===== src/rtl/osc_mon_pkg.sv =====
// Shared types and defaults for the oscillation window monitor.
package osc_mon_pkg;

  // Monitor FSM states.
  typedef enum logic [1:0] {
    IDLE   = 2'd0,
    ARM    = 2'd1,
    WINDOW = 2'd2,
    ALARM  = 2'd3
  } state_e;

  // Default parameter values.
  localparam int DEF_SYNC_STAGES = 2;
  localparam int DEF_WIN_LEN     = 16;
  localparam int DEF_THRESH      = 4;
  localparam int DEF_CNT_W       = 5;

  // Width needed to count 0..n-1, never narrower than one bit.
  function automatic int win_cnt_width(input int n);
    return (n <= 2) ? 1 : $clog2(n);
  endfunction

endpackage


===== src/rtl/osc_sync.sv =====
// Single-bit multi-flop synchroniser for an asynchronous input.
module osc_sync #(
  parameter int SYNC_STAGES = 2
) (
  input  logic clk,
  input  logic rst_n,
  input  logic d_i,
  output logic q_o
);

  logic [SYNC_STAGES-1:0] sync_q;

  genvar gi;
  generate
    for (gi = 0; gi < SYNC_STAGES; gi++) begin : g_stage
      // Each stage samples the previous one; stage 0 samples the raw input.
      if (gi == 0) begin : g_first
        always_ff @(posedge clk) begin
          if (!rst_n) sync_q[gi] <= 1'b0;
          else        sync_q[gi] <= d_i;
        end
      end else begin : g_rest
        always_ff @(posedge clk) begin
          if (!rst_n) sync_q[gi] <= 1'b0;
          else        sync_q[gi] <= sync_q[gi-1];
        end
      end
    end
  endgenerate

  assign q_o = sync_q[SYNC_STAGES-1];

endmodule


===== src/rtl/osc_window_monitor.sv =====
// Counts toggles of a synchronised loop net over fixed windows and raises a
// sticky alarm when a window is too busy or the loop's OscFlag was seen.
module osc_window_monitor
  import osc_mon_pkg::*;
#(
  parameter int SYNC_STAGES = DEF_SYNC_STAGES,
  parameter int WIN_LEN     = DEF_WIN_LEN,
  parameter int THRESH      = DEF_THRESH,
  parameter int CNT_W       = DEF_CNT_W
) (
  input  logic             clk,
  input  logic             rst_n,
  input  logic             en_i,
  input  logic             clr_i,
  input  logic             sense_i,
  input  logic             osc_flag_i,
  output logic             osc_alarm_o,
  output logic             win_done_o,
  output logic [CNT_W-1:0] last_toggles_o,
  output logic             busy_o
);

  localparam int WIN_W = win_cnt_width(WIN_LEN);

  localparam logic [CNT_W-1:0] CNT_MAX  = '1;
  localparam logic [CNT_W-1:0] CNT_ONE  = 1;
  localparam logic [CNT_W-1:0] CNT_THR  = THRESH[CNT_W-1:0];
  localparam logic [WIN_W-1:0] WIN_ONE  = 1;
  localparam logic [WIN_W-1:0] WIN_LAST = WIN_W'(WIN_LEN - 1);

  logic             s_sense;
  logic             s_flag;

  state_e           state_q;
  logic             prev_q;
  logic [CNT_W-1:0] tog_cnt_q;
  logic [WIN_W-1:0] win_cnt_q;
  logic             flag_seen_q;
  logic             alarm_q;
  logic             win_done_q;
  logic [CNT_W-1:0] last_tog_q;

  logic             toggle;
  logic [CNT_W-1:0] tog_cnt_d;
  logic             flag_seen_d;
  logic             win_last;
  logic             window_hit;

  osc_sync #(.SYNC_STAGES(SYNC_STAGES)) u_sync_sense (
    .clk   (clk),
    .rst_n (rst_n),
    .d_i   (sense_i),
    .q_o   (s_sense)
  );

  osc_sync #(.SYNC_STAGES(SYNC_STAGES)) u_sync_flag (
    .clk   (clk),
    .rst_n (rst_n),
    .d_i   (osc_flag_i),
    .q_o   (s_flag)
  );

  // Per-cycle window arithmetic: toggle detect, saturating count, flag OR.
  always_comb begin
    toggle      = s_sense ^ prev_q;
    tog_cnt_d   = tog_cnt_q;
    if (toggle && (tog_cnt_q != CNT_MAX)) begin
      tog_cnt_d = tog_cnt_q + CNT_ONE;
    end
    flag_seen_d = flag_seen_q | s_flag;
    win_last    = (win_cnt_q == WIN_LAST);
    window_hit  = (tog_cnt_d >= CNT_THR) || flag_seen_d;
  end

  // Monitor FSM with all outputs registered.
  always_ff @(posedge clk) begin
    if (!rst_n) begin
      state_q     <= IDLE;
      prev_q      <= 1'b0;
      tog_cnt_q   <= '0;
      win_cnt_q   <= '0;
      flag_seen_q <= 1'b0;
      alarm_q     <= 1'b0;
      win_done_q  <= 1'b0;
      last_tog_q  <= '0;
    end else begin
      // prev tracks the synchronised net every cycle; in ARM this is the
      // baseline, so the first window cycle only sees genuine changes.
      prev_q     <= s_sense;
      win_done_q <= 1'b0;

      case (state_q)
        IDLE: begin
          tog_cnt_q   <= '0;
          win_cnt_q   <= '0;
          flag_seen_q <= 1'b0;
          if (en_i) state_q <= ARM;
        end

        ARM: begin
          tog_cnt_q   <= '0;
          win_cnt_q   <= '0;
          flag_seen_q <= 1'b0;
          state_q     <= en_i ? WINDOW : IDLE;
        end

        WINDOW: begin
          if (!en_i) begin
            // Partial window is dropped silently.
            tog_cnt_q   <= '0;
            win_cnt_q   <= '0;
            flag_seen_q <= 1'b0;
            state_q     <= IDLE;
          end else begin
            tog_cnt_q   <= tog_cnt_d;
            flag_seen_q <= flag_seen_d;
            win_cnt_q   <= win_cnt_q + WIN_ONE;
            if (win_last) begin
              win_done_q <= 1'b1;
              last_tog_q <= tog_cnt_d;
              // A clear arriving on the same edge suppresses the alarm.
              if (window_hit && !clr_i) begin
                alarm_q <= 1'b1;
                state_q <= ALARM;
              end else begin
                state_q <= ARM;
              end
            end
          end
        end

        ALARM: begin
          if (clr_i) begin
            alarm_q <= 1'b0;
            state_q <= en_i ? ARM : IDLE;
          end
        end

        default: state_q <= IDLE;
      endcase
    end
  end

  assign osc_alarm_o    = alarm_q;
  assign win_done_o     = win_done_q;
  assign last_toggles_o = last_tog_q;
  assign busy_o         = (state_q == ARM) || (state_q == WINDOW);

endmodule


===== config.mk =====
export PLATFORM = ihp-sg13g2
export DESIGN_NAME = osc_window_monitor
export DESIGN_NICKNAME = d
export VERILOG_FILES = /design/src/rtl/osc_mon_pkg.sv /design/src/rtl/osc_sync.sv /design/src/rtl/osc_window_monitor.sv
export SDC_FILE = /design/constraint.sdc
export NUM_CORES = 1
export LEC_CHECK = 0
export BUFFER_PORTS_ARGS = -buffer_cell sg13g2_buf_4
export CAP_MARGIN = 15
export CORE_AREA = 18 18 81 84
export DETAILED_ROUTE_END_ITERATION = 10
export DIE_AREA = 0 0 99 102
export PLACE_DENSITY = 0.8
export SYNTH_ARGS = -nofsm -noshare
export SYNTH_HDL_FRONTEND = slang
export SYNTH_SLANG_ARGS = --single-unit

===== constraint.sdc =====
create_clock -name clk -period 2.75 [get_ports clk]
set_input_delay 0.55 -clock clk [delete_from_list [all_inputs] [get_ports clk]]
set_output_delay 0.55 -clock clk [all_outputs]
set_load 0.01 [all_outputs]

---- After elaboration in Yosys (flattened, before gate mapping) ----
Index checks and enable logic that the tools add are counted.
word-level totals
  bits in registers ....................... 24
  input port bits ......................... 6
  output and inout port bits .............. 8
  logic and storage cells ................. 62
operators by class
  $add $sub $neg .......................... 2
  order comparisons ....................... 1
  equality and inequality tests ........... 11
  muxes and demuxes ....................... 21
  bitwise operators ....................... 2
  reduce and logical (&&, ||, !) cells .... 13
operator list
  operator               count
  $mux W2                6
  $mux W5                2
  $ne A2 B2 Y1 const B   5
  $pmux W5 S2            1
  $reduce_and A3 Y1      3
  $pmux W2 S4            1
  $pmux W4 S2            1
  $mux W1                7
  $add A5 B1 Y5 const B  1
  $ge A5 B3 Y1 const B   1
  $ne A5 B5 Y1 const B   1
  $reduce_and A5 Y1      1
  $add A4 B1 Y4 const B  1
  $eq A2 B2 Y1 const B   2
  $eq A4 B4 Y1 const B   1
  $mux W4                1
  $pmux W1 S2            2
  $reduce_bool A2 Y1     2
  $ne A3 B3 Y1 const B   1
  $eq A2 B1 Y1 const B   1
  $logic_and A1 B1 Y1    2
  $logic_not A2 Y1       1
  $logic_or A1 B1 Y1     2
  $reduce_or A2 Y1       1
  3 further kinds        3

---- Longest topological paths before layout ----
Gate-level depths: netlist of run 1.
  word-level depth ........................ 10
  gate-level depth with buffers ........... 6
  mapped depth without buffers ............ 4

---- Cells and area by module ----
A second synthesis of run 1 with hierarchy kept.
second synthesis, totals
  cells, all modules ...................... 132
  area total of the unflattened synthesis .. 2,198.9 um^2
by module, submodules not included
  module              times used  cells each  area an instance (um^2)  seq. area each (um^2)
  osc_window_monitor  1           122         1,952.1                  979.8
  osc_sync            2           5           123.4                    98.0

---- Worst setup path after synthesis of run 1 ----
OpenSTA, ideal clock, no wires.
  path kind ............................... input -> register
  from .................................... input port en_i
  to ...................................... register tog_cnt_q[3]
  setup time .............................. 118 ps
  arrival ................................. 1,080 ps
  data required time ...................... 2,632 ps
  slack ................................... 1,551 ps
  stages on the path ...................... 5
  path buffers ............................ 1
  cell sequence ........................... nor2b_1 > and2_1 > buf_2 > a21o_1 > and3_1
on the way
  cells in the longest elaborated chain, start to end .. 2
ends and longest elaborated chain
  element               line                       RTL
  from (decl)           osc_window_monitor.sv:13   input logic en_i,
  $mux W5               osc_window_monitor.sv:108  if (!en_i) begin
  $pmux W5 S2           osc_window_monitor.sv:92   case (state_q)
  to (signal assigned)  osc_window_monitor.sv:115  tog_cnt_q <= tog_cnt_d;
  to (decl)             osc_window_monitor.sv:36   logic [CNT_W-1:0] tog_cnt_q;
Every way passes these cells.
A chain may end at the register's enable or synchronous reset.

---- Final worst setup path of run 1 ----
  from .................................... register state_q[0]
  to ...................................... output port busy_o
on the way
  cells in the longest elaborated chain, start to end .. 2
  elaborated cells on any way between the ends .. 3
  those cells by class .................... 2 x eq/ne; 1 x reduce/logical
ends and longest elaborated chain
  element                                       line                       RTL
  from (decl)                                   osc_window_monitor.sv:34   state_e state_q;
  from (signal assigned)                        osc_window_monitor.sv:104  state_q <= en_i ? WINDOW : IDLE;
  from (signal assigned)                        osc_window_monitor.sv:135  state_q <= en_i ? ARM : IDLE;
  $eq A2 B1 Y1 or $eq A2 B2 Y1 (tied branches)  osc_window_monitor.sv:147  assign busy_o = (state_q == ARM) || (state_q == WINDOW);
  $logic_or A1 B1 Y1 (*)                        osc_window_monitor.sv:147
  to (decl)                                     osc_window_monitor.sv:20   output logic busy_o
Mark *: on every way between the ends. The rest lies on a longest branch, timed or not.

==> results.json, run 1 <==
{
  "yosys_warnings": 1,
  "path_clk_slew_ns": 0.07,
  "worstReg2RegEnd": "last_toggles_o[1]",
  "dr_wl_metal3_um": 1229,
  "grtUsageTotal": 0.05319,
  "min_period_over_period": 0.5139,
  "avgViaCountPerCell": 5.636,
  "setup.worst_path.start": "state_q[0]",
  "synthDistinctLibCells": 31,
  "p_sw_mw": 0.08388,
  "gp_congestion": 0.4543,
  "cts_setup_buffers": 0,
  "crit_end": "busy_o",
  "portBuffers": 13,
  "synth_top_area_cell": "dfrbpq_1",
  "n_fill_cell": 211,
  "drive_gt1_frac": 0.1156,
  "r2r-start": "state_q[1]",
  "cp-end-kind": "output pin",
  "max_freq_ghz": 0.7075,
  "clkPwrFrac": 0.168,
  "place_inst": 168,
  "synth.top_cells.by_area": "dfrbpq_1, a21oi_1, and2_1",
  "p_leak_nw": 99.83,
  "drt_first_pass_iters": 4,
  "die_h_um": 102,
  "ys_ff_latch": 24,
  "chipWidth_um": 99,
  "cp.arrival_ns": 0.86,
  "dr_wl_metal4_um": 96,
  "slew_viol_final": 0,
  "peakVddDrop_mv": 2.064,
  "p_sw_frac": 0.1388,
  "status": "finished clean",
  "synth_area_um2": 2215,
  "internal_power_mw": 0.5205,
  "yosysSeqAreaShare": 0.5307,
  "drcViolationCount": 0,
  "fin_cells": 173,
  "avgRoutedWirePerCell_um": 19.43,
  "finalWirelength_um": 3362,
  "final.min_clock_period_ns": 1.413,
  "start_util": 0.5525,
  "ant_nets": 0,
  "cts_resized": 0,
  "combPwrFrac": 0.046,
  "setup_viol": 0,
  "first_global_vias": 975,
  "cp_max_fo": 8,
  "hold_class": "reg -> reg",
  "r2r_slack_ns": 1.56,
  "std_cell_rows": 17,
  "drv_fanout": 0,
  "numCtsBuffers": 5,
  "synth_flop_cell": "dfrbpq_1",
  "grt.overflow.total": 0,
  "wl_metal2_um": 2036,
  "worst_slew_pin_slew_ns": 0.2173,
  "core-area_um2": 4010,
  "syn-instance-count": 132,
  "synthToLayoutAreaGrowth_pct": 16.54,
  "antennaDiodeCount": 0,
  "cts_sinks": 24,
  "clk_latency_ns": 0.19,
  "yosysMostFrequentCell": "dfrbpq_1",
  "dp_hpwl_um": 2698,
  "seqPwrFrac": 0.786,
  "root_buffer": "buf_2",
  "boundaryPins": 14,
  "grt_pass1_wl_um": 5781,
  "maxCapViolCount": 0,
  "ys_top_cells_by_count": "dfrbpq_1, a21oi_1, nor2_1",
  "tns_ns": 0,
  "min_path_cells": 1,
  "synth.top_cell.area_share": 0.5307,
  "vias": 975,
  "drtIter0Drc": 125,
  "dieArea_um2": 10100,
  "max_slew_margin": 0.9133,
  "startpoint_type": "register",
  "hold_viol_final": 0,
  "fin_worst_skew_ns": 0.004984,
  "antenna_found_initial": 0,
  "grt_max_degree": 9,
  "required_ns": 2.20,
  "p_per_area_nw_per_um2": 234.1,
  "avgSynthCellArea_um2": 16.78,
  "cts_tree": "built",
  "num-nets-final": 181,
  "worstSetupPathType": "reg -> out",
  "ctsHoldBuffers": 0,
  "rsz0062_at_grt": "false",
  "clk_path_buf_depth": 2,
  "htree_levels": 2,
  "ff2ff_path_depth": 5,
  "taps": 0
}
power by group through the flow:
| stage | Sequential [mW] | Combinational (mW) | Clock (mW) |
|---|---|---|---|
| after floorplan | 0.483 | 0.0190 | 0 |
| after detailed placement | 0.484 | 0.0272 | 0 |
| after global routing | 0.473 | 0.0313 | 0.122 |
| after CTS | 0.474 | 0.0272 | 0.109 |
| after global placement | 0.483 | 0.0264 | 0 |
| final | 0.475 | 0.0278 | 0.102 |
critical path, stage by stage, from the launching register on:
cell,delay (ns)
dfrbpq_1,0.23
buf_1,0.18
xor2_1,0.15
buf_4,0.11
how the worst min path moves through the flow:
stage | start | slack (ns) | end
2_1_floorplan | u_sync_flag.sync_q[0] | 0.25 | u_sync_flag.q_o
3_3_place_gp | u_sync_sense.sync_q[0] | 0.25 | u_sync_sense.q_o
3_5_place_dp | u_sync_sense.sync_q[0] | 0.26 | u_sync_sense.q_o
4_1_cts | u_sync_flag.sync_q[0] | 0.27 | u_sync_flag.q_o
5_1_grt | u_sync_flag.sync_q[0] | 0.29 | u_sync_flag.q_o
6_report | u_sync_flag.sync_q[0] | 0.27 | u_sync_flag.q_o
cells in the final DEF (no fill, tap or decap):
cell	n
a21o_1	2
a221oi_1	2
inv_1	4
nor2b_1	1
nor2_1	13
o21ai_1	8
nand2_1	8
buf_2	5
a21o_2	1
and2_1	12
xnor2_1	1
nand3_1	8
nand3b_1	2
buf_4	13
dfrbpq_1	24
mux2_1	1
or4_2	1
nand2b_1	1
xor2_1	2
or3_1	1
or2_1	2
nor3_1	6
buf_1	6
nor4_1	1
and3_1	2
a21oi_1	14
a22oi_1	4
nand4_1	4
tiehi	24
registers in the layout, summed over array words and instances, names as in the netlist, 2 cells and up:
register	flops
tog_cnt_q	5
last_toggles_o	5
win_cnt_q	4
state_q	2
routing by layer:
| layer | GRT usage | up-vias | part of all wire |
|---|---|---|---|
| Metal5 | 0 | - | 0 |
| Metal4 | 0 | 0 | 0.029 |
| Metal3 | 0.07395 | 26 | 0.37 |
| Metal2 | 0.1462 | 406 | 0.61 |
| Metal1 | - | 543 | - |
stage by stage:
step	instance area [µm²]	hold WS, ns	power [mW]	worst slack (ns)	util
after floorplan	2382	0.2490	0.5019	1.551	-
after global placement	2537	0.2513	0.5099	1.341	0.6326
after detailed placement	2537	0.2596	0.5109	1.312	0.6326
after CTS	2582	0.2718	0.6100	1.322	0.6439
after global routing	2582	0.2871	0.6266	1.244	0.6439
final	2582	0.2705	0.6045	1.337	0.6439
kinds of logic after synthesis:
group	share of synthesized area
AOI/OAI and AO/OA	0.1408
muxes	0.008191
xor gates and xnor gates	0.01966
buffers and inverters	0.04505
other	0.003276
and+or+nand+nor	0.2523
DFF	0.5307
final cells by class:
| cell class | instances | area [µm²] | share of cell area |
|---|---|---|---|
| flip-flops and latches | 24 | 1176 | 0.4554 |
| repair buffers | 19 | 232.2 | 0.08995 |
| inverters | 4 | 21.77 | 0.008433 |
| tie cells | 24 | 174.2 | 0.06746 |
| multi-input cells | 97 | 932.6 | 0.3612 |
| clock buffers | 5 | 45.36 | 0.01757 |
Power figures use the tool's default switching activity.
==> run 2: changes to the inputs <==
--- a/config.mk
+++ b/config.mk
@@ -7,9 +7,9 @@
 export LEC_CHECK = 0
 export BUFFER_PORTS_ARGS = -buffer_cell sg13g2_buf_4
 export CAP_MARGIN = 15
-export CORE_AREA = 18 18 81 84
+export CORE_MARGIN = 18
+export CORE_UTILIZATION = 57
 export DETAILED_ROUTE_END_ITERATION = 10
-export DIE_AREA = 0 0 99 102
 export PLACE_DENSITY = 0.8
 export SYNTH_ARGS = -nofsm -noshare
 export SYNTH_HDL_FRONTEND = slang
==> constraint.sdc (replaced) <==
create_clock -name clk -period 1.4 [get_ports clk]
set_input_delay 0.28 -clock clk [delete_from_list [all_inputs] [get_ports clk]]
set_output_delay 0.28 -clock clk [all_outputs]
set_load 0.01 [all_outputs]
==> results.json, run 2 (same netlist as run 1, synthesis figures left out) <==
{
  "worst_path_most_repeated_cell": "buf_1",
  "cts_resized": 0,
  "final_area_um2": 2589,
  "required_ns": 1.47,
  "startpoint_type": "register",
  "rsz0062_at_grt": "false",
  "taps": 0,
  "grt.overflow.total": 0,
  "hold_class": "in -> reg",
  "vias": 1004,
  "slew_viol_final": 0,
  "worst_slew_pin_slew_ns": 0.2343,
  "gp_congestion": 0.4516,
  "cp-end-kind": "register",
  "avgViaCountPerCell": 5.770,
  "drcViolationCount": 0,
  "root_buffer": "buf_2",
  "cts_sinks": 24,
  "cp_max_fo": 7,
  "boundaryPins": 14,
  "drt_first_pass_iters": 4,
  "cts_tree": "built",
  "die_h_um": 98.34,
  "place_ws_ns": 0.2558,
  "portBuffers": 13,
  "cts_setup_buffers": 0,
  "hold_viol_final": 0,
  "tns_ns": 0,
  "mostFrequentLayoutCells": "dfrbpq_1, tiehi, a21oi_1",
  "grtUsageTotal": 0.05656,
  "place_area_um2": 2544,
  "multi_input_area_um2": 932.6,
  "antenna_found_initial": 0,
  "seq_area_um2": 1176,
  "dp_hpwl_um": 2689,
  "clk_path_buf_depth": 2,
  "final.min_clock_period_ns": 1.180,
  "cp.arrival_ns": 1.25,
  "min_period_over_period": 0.8426,
  "htree_levels": 2,
  "core-area_um2": 3745,
  "finalWirelength_um": 3448,
  "num-nets-final": 182,
  "chipWidth_um": 98.34,
  "max_slew_margin": 0.9066,
  "grt_max_degree": 9,
  "drive_gt1_frac": 0.1149,
  "p_per_area_nw_per_um2": 458.6,
  "p_leak_nw": 79.37,
  "cp_slowest_stage_delay_ns": 0.23,
  "drv_fanout": 0,
  "start_util": 0.5916,
  "hold_slack_ns": 0.2293,
  "fin_worst_skew_ns": 0.005311,
  "synthToLayoutAreaGrowth_pct": 16.87,
  "ant_nets": 0,
  "path_clk_slew_ns": 0.07,
  "numCtsBuffers": 5,
  "std_cell_rows": 16,
  "worstSetupPathType": "reg -> reg",
  "timing.final.ws_setup_ns": 0.2204,
  "crit_path_top_delay_cell": "dfrbpq_1",
  "dieArea_um2": 9671,
  "max_freq_ghz": 0.8477,
  "clk_latency_ns": 0.20,
  "avgRoutedWirePerCell_um": 19.82,
  "first_global_vias": 964,
  "ctsHoldBuffers": 0,
  "status": "finished clean",
  "n_fill_cell": 200,
  "grt_pass1_wl_um": 5760,
  "crit_chain": "buf_1, nor2b_1, and2_1, buf_1, a21oi_1, nor3_1",
  "maxCapViolCount": 0,
  "peakVddDrop_mv": 6.746,
  "setup_viol": 0,
  "drtIter0Drc": 57,
  "antennaDiodeCount": 0
}
run 2: where the power goes:
group          total [mW]  switching [mW]  internal (mW)
sequential          0.933         0.00366          0.929
combinational      0.0543          0.0322         0.0221
clock               0.200           0.129         0.0713
run 2: per-stage QoR:
stage                 util  std cells  power (mW)
finish              0.6914        174       1.187
global placement    0.6793        169       1.002
global route        0.6914        174       1.228
floorplan                -        155      0.9859
CTS                 0.6914        174       1.194
detailed placement  0.6793        169       1.003
run 2: metal layers:
layer   track usage  vias to the layer above  wire, µm
Metal1            -                      546         -
Metal2       0.1495                      428      1887
Metal3      0.08511                       30      1423
Metal4            0                        0       137
Metal5            0                        -         0
run 2: worst paths after layout:
| check | start | end | slack [ns] | depth (start not counted) |
|---|---|---|---|---|
| min | sense_i | u_sync_sense.sync_q[0] | 0.23 | 2 |
| max | state_q[0] | tog_cnt_q[1] | 0.22 | 6 |
| max reg2reg | state_q[0] | tog_cnt_q[1] | 0.22 | 6 |
| min reg2reg | u_sync_flag.sync_q[0] | u_sync_flag.q_o | 0.27 | 1 |
run 2: cell type report:
type,count,share of cell area
inverter,4,0.008409
multi-input combinational,97,0.3602
tie,24,0.06727
sequential,24,0.4541
clock buffer,5,0.01752
timing repair buffer,20,0.09250
run 2: critical path, delay by kind of cell, from the launching register on:
kind | cells | cell delay (ns)
flops | 1 | 0.23
simple gates | 3 | 0.41
compound gates | 1 | 0.10
buf+inv | 2 | 0.31
==> run 3: changes to the inputs <==
==> constraint.sdc (replaced) <==
create_clock -name clk -period 1.15 [get_ports clk]
set_input_delay 0.23 -clock clk [delete_from_list [all_inputs] [get_ports clk]]
set_output_delay 0.23 -clock clk [all_outputs]
set_load 0.01 [all_outputs]
==> results.json, run 3 (same netlist as run 1, synthesis figures left out) <==
{
  "status": "finished clean",
  "die_h_um": 98.34,
  "fin_worst_skew_ns": 0.01133,
  "ff2ff_path_depth": 4,
  "n_fill_cell": 184,
  "wl_metal2_um": 2003,
  "numCtsBuffers": 5,
  "max_freq_ghz": 0.9369,
  "clk_latency_ns": 0.21,
  "seq_area_um2": 1176,
  "worstReg2RegEnd": "last_toggles_o[3]",
  "setup_viol": 0,
  "cp-end-kind": "output pin",
  "p_leak_nw": 82.44,
  "final.min_clock_period_ns": 1.067,
  "antennaDiodeCount": 0,
  "finalWirelength_um": 3513,
  "vias": 1010,
  "r2r_slack_ns": 0.10,
  "dieArea_um2": 9671,
  "drcViolationCount": 0,
  "avgRoutedWirePerCell_um": 19.96,
  "num-nets-final": 184,
  "drv_fanout": 0,
  "avgViaCountPerCell": 5.739,
  "start_util": 0.5916,
  "maxCapViolCount": 0,
  "holdCritStartpoint": "sense_i",
  "peakVddDrop_mv": 5.156,
  "antenna_found_initial": 0,
  "dp_hpwl_um": 2770,
  "portBuffers": 13,
  "tns_ns": 0,
  "slew_viol_final": 0,
  "drive_gt1_frac": 0.1193,
  "grt_max_degree": 9,
  "first_global_vias": 955,
  "grtUsageTotal": 0.05790,
  "fin_cells": 176,
  "dr_wl_metal3_um": 1355,
  "place_inst": 171,
  "worst_slew_pin_slew_ns": 0.2226,
  "hold_class": "in -> reg",
  "worstSetupPathType": "reg -> out",
  "path_clk_slew_ns": 0.07,
  "hold_slack_ns": 0.1708,
  "hold_viol_final": 0,
  "boundaryPins": 14,
  "std_cell_rows": 16,
  "cts_sinks": 24,
  "cts_tree": "built",
  "hold_path_end": "u_sync_sense.sync_q[0]",
  "gp_congestion": 0.4515,
  "min_path_cells": 2,
  "dr_wl_metal4_um": 154,
  "multi_input_area_um2": 932.6,
  "ant_nets": 0,
  "max_slew_margin": 0.9112,
  "htree_levels": 2,
  "grt_pass1_wl_um": 5760,
  "final_area_um2": 2605,
  "r2r-start": "win_cnt_q[2]",
  "chipWidth_um": 98.34,
  "grt.overflow.total": 0,
  "place_area_um2": 2558,
  "min_period_over_period": 0.9281,
  "place_ws_ns": 0.07972,
  "startpoint_type": "register",
  "top_layer": "Metal4",
  "clk_path_buf_depth": 2,
  "drt_first_pass_iters": 4,
  "synthToLayoutAreaGrowth_pct": 17.61,
  "post-route-util": 0.6957,
  "drtIter0Drc": 112,
  "taps": 0,
  "timing.final.ws_setup_ns": 0.08269,
  "mostFrequentLayoutCells": "dfrbpq_1, tiehi, a21oi_1",
  "cp_max_fo": 5,
  "root_buffer": "buf_2",
  "power_mw": 1.462,
  "cp.arrival_ns": 0.84,
  "p_per_area_nw_per_um2": 561.2,
  "rsz0062_at_grt": "false",
  "required_ns": 0.92,
  "core-area_um2": 3745
}
run 3: cell types whose count changed in the layout (fill, tap and decap cells not counted):
| cell | previous run | this run |
|---|---|---|
| buf_1 | 7 | 8 |
| buf_2 | 5 | 6 |
run 3: report_power, final:
part / switching (mW) / total, mW / internal (mW)
combinational: 0.0396 / 0.0672 / 0.0276
clock: 0.173 / 0.260 / 0.0871
sequential: 0.00524 / 1.13 / 1.13
run 3: worst max-delay path, cell delays in order (launching register included):
cell and delay [ns]:
dfrbpq_1 0.25, buf_1 0.14, xor2_1 0.13, buf_4 0.11
run 3: final cells by class:
type                    count  share of cell area
flip-flops and latches     24              0.4513
clock buffers               5             0.01741
tie cells                  24             0.06685
multi-input cells          97              0.3579
repair buffers             22             0.09819
inverters                   4            0.008357
run 3: how the worst max path moves through the flow:
| stage | slack (ns) | endpoint | cells after the start | start |
|---|---|---|---|---|
| after floorplan | 0.23 | osc_alarm_o | 4 | u_sync_sense.q_o |
| after global placement | 0.12 | tog_cnt_q[1] | 6 | en_i |
| after detailed placement | 0.08 | tog_cnt_q[1] | 6 | en_i |
| after CTS | 0.04 | busy_o | 3 | state_q[0] |
| after global routing | 0.003 | busy_o | 3 | state_q[1] |
| final | 0.08 | busy_o | 3 | state_q[1] |
run 3: repair_timing:
action                                  CTS  global route
hold buffers                              0             0
setup buffers                             0             0
resized for setup                         0             1
endpoints found under the setup margin    0             1
endpoints found under the hold margin     0             0
run 3: per-layer routing:
layer,global-route usage,up-vias
Metal1,-,551
Metal2,0.1625,420
Metal3,0.08008,39
Metal4,0,0
Metal5,0,-
